<file path="src/rtl/renode_bus_responder.sv">
// Bus responder for co-simulation benches: scratch registers plus an interrupt
// status/set pair, answering each access after a fixed number of wait states.
//
// state  | meaning
// -------+----------------------------------------------------------
// S_IDLE | ready for a request; accepting one latches write/addr/wdata
// S_WAIT | counting down wait states before the response
// S_RESP | response presented until the controller takes it
module renode_bus_responder #(
   parameter logic [31:0] BaseAddress     = 32'h0000_1000,
   parameter int          RegCount        = 4,
   parameter int          WaitStates      = 2,
   parameter int          InterruptsCount = 1
) (
   input  logic                       clk,
   input  logic                       rst,
   input  logic                       req_valid,
   output logic                       req_ready,
   input  logic                       req_write,
   input  logic [31:0]                req_addr,
   input  logic [31:0]                req_wdata,
   output logic                       resp_valid,
   input  logic                       resp_ready,
   output logic                       resp_error,
   output logic [31:0]                resp_rdata,
   output logic [InterruptsCount-1:0] interrupts
);

   typedef enum logic [1:0] {S_IDLE, S_WAIT, S_RESP} state_t;

   localparam logic [7:0]  LP_WAIT_LOAD  = (WaitStates > 0) ? 8'(WaitStates - 1) : 8'd0;
   localparam logic [31:0] LP_STATUS_OFF = 32'(4 * RegCount);
   localparam logic [31:0] LP_SET_OFF    = 32'(4 * RegCount + 4);

   state_t                     r_state;
   state_t                     w_state_nxt;
   logic [7:0]                 r_count;
   logic                       r_write;
   logic [31:0]                r_addr;
   logic [31:0]                r_wdata;
   logic [31:0]                r_regs [RegCount];
   logic [InterruptsCount-1:0] r_irq;
   logic                       r_resp_error;
   logic [31:0]                r_resp_rdata;

   logic                       w_accept;
   logic                       w_commit;
   logic                       w_cur_write;
   logic [31:0]                w_cur_addr;
   logic [31:0]                w_cur_wdata;
   logic [31:0]                w_offset;
   logic                       w_err;
   logic                       w_is_status;
   logic                       w_is_set;
   logic [31:0]                w_rdata;

   always_ff @(posedge clk) begin
      if (rst) r_state <= S_IDLE;
      else     r_state <= w_state_nxt;
   end

   always_comb begin
      w_state_nxt = r_state;
      w_accept    = 1'b0;
      w_commit    = 1'b0;
      req_ready   = 1'b0;
      case (r_state)
         S_IDLE: begin
            req_ready = !rst;
            if (req_valid) begin
               w_accept = 1'b1;
               if (WaitStates == 0) begin
                  w_state_nxt = S_RESP;
                  w_commit    = 1'b1;
               end else begin
                  w_state_nxt = S_WAIT;
               end
            end
         end
         S_WAIT: begin
            if (r_count == 8'd0) begin
               w_state_nxt = S_RESP;
               w_commit    = 1'b1;
            end
         end
         S_RESP: begin
            if (resp_ready) w_state_nxt = S_IDLE;
         end
         default: w_state_nxt = S_IDLE;
      endcase
   end

   // With zero wait states the commit edge is the accept edge, so decode the live request.
   assign w_cur_write = (r_state == S_IDLE) ? req_write : r_write;
   assign w_cur_addr  = (r_state == S_IDLE) ? req_addr  : r_addr;
   assign w_cur_wdata = (r_state == S_IDLE) ? req_wdata : r_wdata;

   assign w_offset    = w_cur_addr - BaseAddress;
   assign w_err       = (w_cur_addr[1:0] != 2'b00) || (w_cur_addr < BaseAddress) ||
                        (w_offset > LP_SET_OFF);
   assign w_is_status = (w_offset == LP_STATUS_OFF);
   assign w_is_set    = (w_offset == LP_SET_OFF);

   always_comb begin
      w_rdata = '0;
      for (int i = 0; i < RegCount; i++) begin
         if (w_offset == 32'(4 * i)) w_rdata = r_regs[i];
      end
      if (w_is_status) w_rdata[InterruptsCount-1:0] = r_irq;
   end

   always_ff @(posedge clk) begin
      if (rst) begin
         r_count      <= 8'd0;
         r_write      <= 1'b0;
         r_addr       <= '0;
         r_wdata      <= '0;
         r_irq        <= '0;
         r_resp_error <= 1'b0;
         r_resp_rdata <= '0;
         for (int i = 0; i < RegCount; i++) r_regs[i] <= '0;
      end else begin
         if (w_accept) begin
            r_write <= req_write;
            r_addr  <= req_addr;
            r_wdata <= req_wdata;
            r_count <= LP_WAIT_LOAD;
         end else if (r_state == S_WAIT && r_count != 8'd0) begin
            r_count <= r_count - 8'd1;
         end
         if (w_commit) begin
            r_resp_error <= w_err;
            r_resp_rdata <= (w_err || w_cur_write) ? '0 : w_rdata;
            if (!w_err && w_cur_write) begin
               for (int i = 0; i < RegCount; i++) begin
                  if (w_offset == 32'(4 * i)) r_regs[i] <= w_cur_wdata;
               end
               if (w_is_status) r_irq <= r_irq & ~w_cur_wdata[InterruptsCount-1:0];
               if (w_is_set)    r_irq <= r_irq | w_cur_wdata[InterruptsCount-1:0];
            end
         end
      end
   end

   assign resp_valid = (r_state == S_RESP);
   assign resp_error = r_resp_error;
   assign resp_rdata = r_resp_rdata;
   assign interrupts = r_irq;

endmodule

</file>
<file path="config.mk">
export PLATFORM = ihp-sg13g2
export DESIGN_NAME = renode_bus_responder
export DESIGN_NICKNAME = d
export VERILOG_FILES = /design/src/rtl/renode_bus_responder.sv
export SDC_FILE = /design/constraint.sdc
export NUM_CORES = 1
export LEC_CHECK = 0
export BUFFER_PORTS_ARGS = -buffer_cell sg13g2_buf_4
export CORE_MARGIN = 35
export CORE_UTILIZATION = 61
export DETAILED_ROUTE_END_ITERATION = 12
export GPL_TIMING_DRIVEN = 0
export PLACE_DENSITY_LB_ADDON = 0.15
export SYNTH_ARGS = -nofsm -noshare
export SYNTH_HDL_FRONTEND = slang
export SYNTH_SLANG_ARGS = --single-unit
</file>
<file path="constraint.sdc">
create_clock -name clk -period 4.38 [get_ports clk]
set_input_delay 0.657 -clock clk [delete_from_list [all_inputs] [get_ports clk]]
set_output_delay 0.657 -clock clk [all_outputs]
set_load 0.02 [all_outputs]
</file>
==> results.json, run 1 <==
{
  "initial_utilization_pct": 62.7,
  "critPathKind": "input pin to output port",
  "placed_area_um2": 24900,
  "max_cap_viol_count": 0,
  "numCtsBuffers": 39,
  "yosys_warnings": 1,
  "yosysSeqAreaShare_pct": 54.8,
  "synth_cell_types": 35,
  "worst_pin_slew_ns": 0.492,
  "cp_data_arrival_time_ns": 2.33,
  "first_global_vias": 8926,
  "end_kind": "output port",
  "cts_htree_levels": 3,
  "wl_per_cell_um": 30.2,
  "drv_slew": 0,
  "overflow": 0,
  "crit_path_start_kind": "input pin",
  "drive_gt1_share_pct": 12.2,
  "finalCriticalPeriod_ns": 2.99,
  "hold_viol": 0,
  "timing.final.crit_share_pct": 68.2,
  "io_buffers": 103,
  "routed_wl_um": 44100,
  "critPathMaxFanout": 8,
  "syn_area_per_cell_um2": 20.9,
  "rows": 48,
  "synth_top_cell_by_area": "dfrbpq_1",
  "area_growth_pct": 25.4,
  "total_power_mw": 5.44,
  "die-area_um2": 65700,
  "cts_root_buf": "buf_8",
  "hold_slack_ns": 0.295,
  "clk_latency_ns": 0.29,
  "n_tap_cell": 0,
  "dp_hpwl_um": 34100,
  "hold_depth": 2,
  "die_w_um": 256,
  "antenna_found_initial": 0,
  "antenna_cells": 0,
  "ys.flop_type": "dfrbpq_1",
  "final_cell_mix": "dfrbpq_1, tiehi, mux2_1, nand2_1, nor2b_1",
  "cp.required_ns": 3.72,
  "io_pins": 105,
  "skew_ns": 0.00581,
  "hold_end": "r_wdata[17]",
  "cts_tree": "built",
  "min_from": "r_wdata[17]",
  "yosys.area.top_type_share_pct": 54.8,
  "regToRegEndpoint": "r_regs[0][2]",
  "power_leakage_nw": 639,
  "core_area_um2": 33800,
  "cts_resized": 0,
  "clk_pin_slew_worst_paths_ns": 0.02,
  "cts_max_path_buffers": 3,
  "syn_inst": 1014,
  "ant_nets": 0,
  "ys_top_cells_by_area": "dfrbpq_1, mux2_1, mux4_1",
  "stdcell_area_um2": 26600,
  "setup_violations": 0,
  "clock.fmax_mhz": 335,
  "p_per_area_nw_per_um2": 205,
  "grt_use_total_pct": 8.77,
  "synth_area_um2": 21200,
  "grt_pass1_wl_um": 66300,
  "num_vias": 8466,
  "drc_errors": 0,
  "setup_tns_ns": 0,
  "ir_drop_v": 0.00277,
  "firstDrtPassIters": 4,
  "layout.nets": 1530,
  "post-cts-setup-buffers": 0,
  "worst_hold_path_type": "register to register",
  "drv_fanout": 0,
  "cts.sinks": 237,
  "outcome": "complete, no violations",
  "rsz0062_at_grt": "false",
  "grt_max_degree": 9,
  "max_slew_margin_pct": 80.4,
  "fp.dieH_um": 256,
  "gp_congestion": 0.520,
  "drt_iter0_markers": 435,
  "r2r_slack_ns": 1.63,
  "regToRegStartpoint": "r_state[0]",
  "synth-seq-cells": 237,
  "cts_hold_buf": 0,
  "r2r.worst_path.cells": 13,
  "routed_via_density": 5.79
}
[state kept, by name, indices dropped and copies added, names as in the netlist, 2 cells and up]
register / flops
resp_rdata: 32
r_addr: 32
r_count: 8
r_regs: 128
r_state: 2
r_wdata: 32
[cells in the mapped netlist (3+ instances only)]
library cell	count
buf_8	9
inv_1	6
a21o_1	32
nand4_1	8
nor3_2	4
nor2_1	14
dfrbpq_1	237
buf_1	50
mux2_1	169
and2_1	34
a21oi_1	73
nor2b_1	130
a221oi_1	3
nand3_1	4
buf_2	12
xnor2_1	4
nand2b_1	6
o21ai_1	4
nor4_1	13
nor4_2	3
mux4_1	31
nand2_1	141
nor3_1	10
[worst max-delay path by stage]
stage                     from         to  slack [ns]
after detailed placement   rst  req_ready        1.37
final                      rst  req_ready        1.39
after global placement     rst  req_ready        1.78
after CTS                  rst  req_ready        1.38
after floorplan            rst  req_ready        2.25
after global routing       rst  req_ready        1.23
[kinds of logic after synthesis]
family | after synthesis | share of synthesized area, %
AOI/OAI and AO/OA | 113 | 5.48
and+or+nand+nor | 378 | 15.5
other | 1 | 0.0343
buffers and inverters | 80 | 3.74
DFF | 237 | 54.8
xor gates and xnor gates | 5 | 0.343
muxes | 200 | 20.1
[layer usage]
metal,track usage (%),wire length (µm),vias to the layer above
Metal4,0.117,1370,0
Metal1,-,-,4391
Metal5,0,0,-
Metal2,22.0,23900,3895
Metal3,13.8,18800,180
[metrics by stage]
stage          setup WS, ns  std cells  util [%]
3_5_place_dp           1.37       1420      73.6
4_1_cts                1.38       1462      78.6
3_3_place_gp           1.78       1353      72.2
6_report               1.39       1462      78.6
2_1_floorplan          2.25       1250         -
5_1_grt                1.23       1462      78.6
[layout make-up]
type	count	area [µm²]
flip-flops and latches	237	11600
multi-input cells	696	8770
fillers	1324	7240
repair buffers	170	1980
tie cells	237	1720
clock buffers	42	1690
plain buffers	74	758
inverters	6	32.7
[where the power goes]
group | internal [mW] | total (mW) | switching [mW]
clock network | 1.23 | 1.87 | 0.638
logic | 0.264 | 0.555 | 0.291
registers | 3.00 | 3.02 | 0.0204
[worst max-delay path, stage by stage]
cell,delay [ns]
buf_1,0.12
buf_1,0.13
buf_1,0.16
buf_1,0.15
buf_1,0.21
buf_1,0.15
buf_1,0.19
buf_1,0.16
buf_1,0.21
nor2_1,0.09
buf_4,0.10
(Power assumes the default switching activity.)
==> run 2: changes to the inputs <==
--- a/config.mk
+++ b/config.mk
@@ -7,7 +7,7 @@
 export LEC_CHECK = 0
 export BUFFER_PORTS_ARGS = -buffer_cell sg13g2_buf_4
 export CORE_MARGIN = 35
-export CORE_UTILIZATION = 61
+export CORE_UTILIZATION = 59
 export DETAILED_ROUTE_END_ITERATION = 12
 export GPL_TIMING_DRIVEN = 0
 export PLACE_DENSITY_LB_ADDON = 0.15
==> constraint.sdc (replaced) <==
create_clock -name clk -period 3 [get_ports clk]
set_input_delay 0.45 -clock clk [delete_from_list [all_inputs] [get_ports clk]]
set_output_delay 0.45 -clock clk [all_outputs]
set_load 0.02 [all_outputs]
==> run 2 against run 1 <==
Effect of this change: sequential power is 46% higher; die area up 2.5%; non-clock buffer count did not move; critical path type is now register to register.
==> results.json, run 2 (synthesized netlist as in run 1, its figures left out) <==
{
  "outcome": "complete, no violations",
  "post-cts-setup-buffers": 0,
  "grt_max_degree": 9,
  "wl_per_cell_um": 29.6,
  "metal4_length_um": 805,
  "crit_chain": "buf_16, buf_1, nor2_2, buf_8, buf_4, buf_1, mux2_1, buf_2, buf_1, nor4_2, buf_8, buf_1, mux2_1",
  "ir_drop_v": 0.0163,
  "cts_htree_levels": 3,
  "numCtsBuffers": 39,
  "fp.dieH_um": 259,
  "regMostFlops": "r_regs",
  "end_kind": "register",
  "dr_wl_metal3_um": 18800,
  "drive_gt1_share_pct": 12.2,
  "drv_slew": 0,
  "clock.fmax_mhz": 368,
  "p_per_area_nw_per_um2": 299,
  "dp_hpwl_um": 33700,
  "worst_hold_path_type": "register to register",
  "cts_resized": 0,
  "clk_pin_slew_worst_paths_ns": 0.03,
  "cp.required_ns": 3.17,
  "rsz0062_at_grt": "false",
  "io_pins": 105,
  "wl_metal2_um": 23600,
  "stdcell_area_um2": 26600,
  "die-area_um2": 67300,
  "drv_fanout": 0,
  "place_inst": 1420,
  "cts_hold_buf": 0,
  "largest_reg_flops": 128,
  "cts_root_buf": "buf_8",
  "routed_via_density": 5.73,
  "nFillCells": 1443,
  "critPathMaxFanout": 8,
  "cts.sinks": 237,
  "rows": 49,
  "crit_top_cell": "buf_1",
  "placed_area_um2": 24900,
  "setup_tns_ns": 0,
  "grt_pass1_wl_um": 66000,
  "crit_family": "buffers and inverters",
  "final_cell_mix": "dfrbpq_1, tiehi, mux2_1, nand2_1, nor2b_1",
  "crit_buf_inv": 9,
  "num_vias": 8373,
  "pwr-share-seq_pct": 55.6,
  "p_int_mw": 6.56,
  "critPathKind": "register to register",
  "p_switching_mw": 1.38,
  "initial_utilization_pct": 60.4,
  "max_cap_viol_count": 0,
  "crit_path_start_kind": "register",
  "r2r_slack_ns": 0.28,
  "ant_nets": 0,
  "skew_ns": 0.0121,
  "core_area_um2": 35000,
  "antenna_found_initial": 0,
  "critPathMaxStageDelay_ns": 0.45,
  "firstDrtPassIters": 4,
  "layout.nets": 1530,
  "routed_wl_um": 43300,
  "grt_use_total_pct": 8.30,
  "max_slew_margin_pct": 80.9,
  "drc_errors": 0,
  "n_tap_cell": 0,
  "power_leakage_nw": 711,
  "power_frac_clock_pct": 34.3,
  "setup_violations": 0,
  "timing.final.crit_share_pct": 90.6,
  "gp_congestion": 0.516,
  "hold_viol": 0,
  "p_sw_share_pct": 17.4,
  "antenna_cells": 0,
  "clk_latency_ns": 0.29,
  "stdcell_count": 1462,
  "finalCriticalPeriod_ns": 2.72,
  "overflow": 0,
  "die_w_um": 259,
  "register_area_um2": 11600,
  "cp_data_arrival_time_ns": 2.89,
  "slowest_stage": "nor4_2",
  "pre_cts_ws_ns": 0.295,
  "io_buffers": 103,
  "area_growth_pct": 25.4,
  "timing.final.ws_setup_ns": 0.282,
  "cts_max_path_buffers": 3,
  "power_frac_comb_pct": 10.1,
  "multi_input_area_um2": 8770,
  "worst_pin_slew_ns": 0.479,
  "drt_iter0_markers": 385,
  "cts_tree": "built",
  "first_global_vias": 9025
}
-- run 2: cell counts in the layout (fill, tap and decap cells not counted) --
No cell type changed its count.
-- run 2: power by group through the flow --
stage               Clock [mW]  Sequential, mW  Combinational, mW
detailed placement           0            4.45              0.794
global route              2.85            4.42              0.868
global placement             0            4.45              0.747
CTS                       2.73            4.42              0.798
floorplan                    0            4.44              0.544
finish                    2.73            4.42              0.803
-- run 2: final cells by class --
cell class                      count  area share [%]
Sequential cell                   237            43.7
Multi-Input combinational cell    696            33.0
Timing Repair Buffer              170            7.46
Tie cell                          237            6.48
Clock buffer                       42            6.35
Buffer                             74            2.86
Inverter                            6           0.123
-- run 2: worst reg2reg max path, stage delays in order (launching register included) --
cell	delay [ns]
dfrbpq_1	0.20
buf_16	0.09
buf_1	0.14
nor2_2	0.09
buf_8	0.09
buf_4	0.09
buf_1	0.22
mux2_1	0.23
buf_2	0.11
buf_1	0.18
nor4_2	0.45
buf_8	0.19
buf_1	0.28
mux2_1	0.23
-- run 2: layer usage --
layer   up-vias  part of all wire [%]  track usage (%)
Metal1     4386                     -                -
Metal2     3855                    55             20.6
Metal3      124                    43             13.3
Metal4        8                   1.9                0
Metal5        -                 0.035                0
-- run 2: path summary, 6_finish.rpt --
| kind | start | endpoint | cells past startpoint |
|---|---|---|---|
| worst max-delay path | r_state[0] | r_regs[1][5] | 13 |
| worst min-delay path | r_wdata[24] | r_wdata[24] | 2 |
| worst max register to register | r_state[0] | r_regs[1][5] | 13 |
| worst min register to register | r_wdata[24] | r_wdata[24] | 2 |
-- run 2: metrics by stage --
| step | utilization, % | hold WS (ns) | total power, mW |
|---|---|---|---|
| finish | 75.8 | 0.296 | 7.95 |
| global route | 75.8 | 0.301 | 8.14 |
| CTS | 75.8 | 0.296 | 7.95 |
| detailed placement | 71.0 | 0.289 | 5.24 |
| global placement | 69.6 | 0.278 | 5.19 |
| floorplan | - | 0.277 | 4.99 |
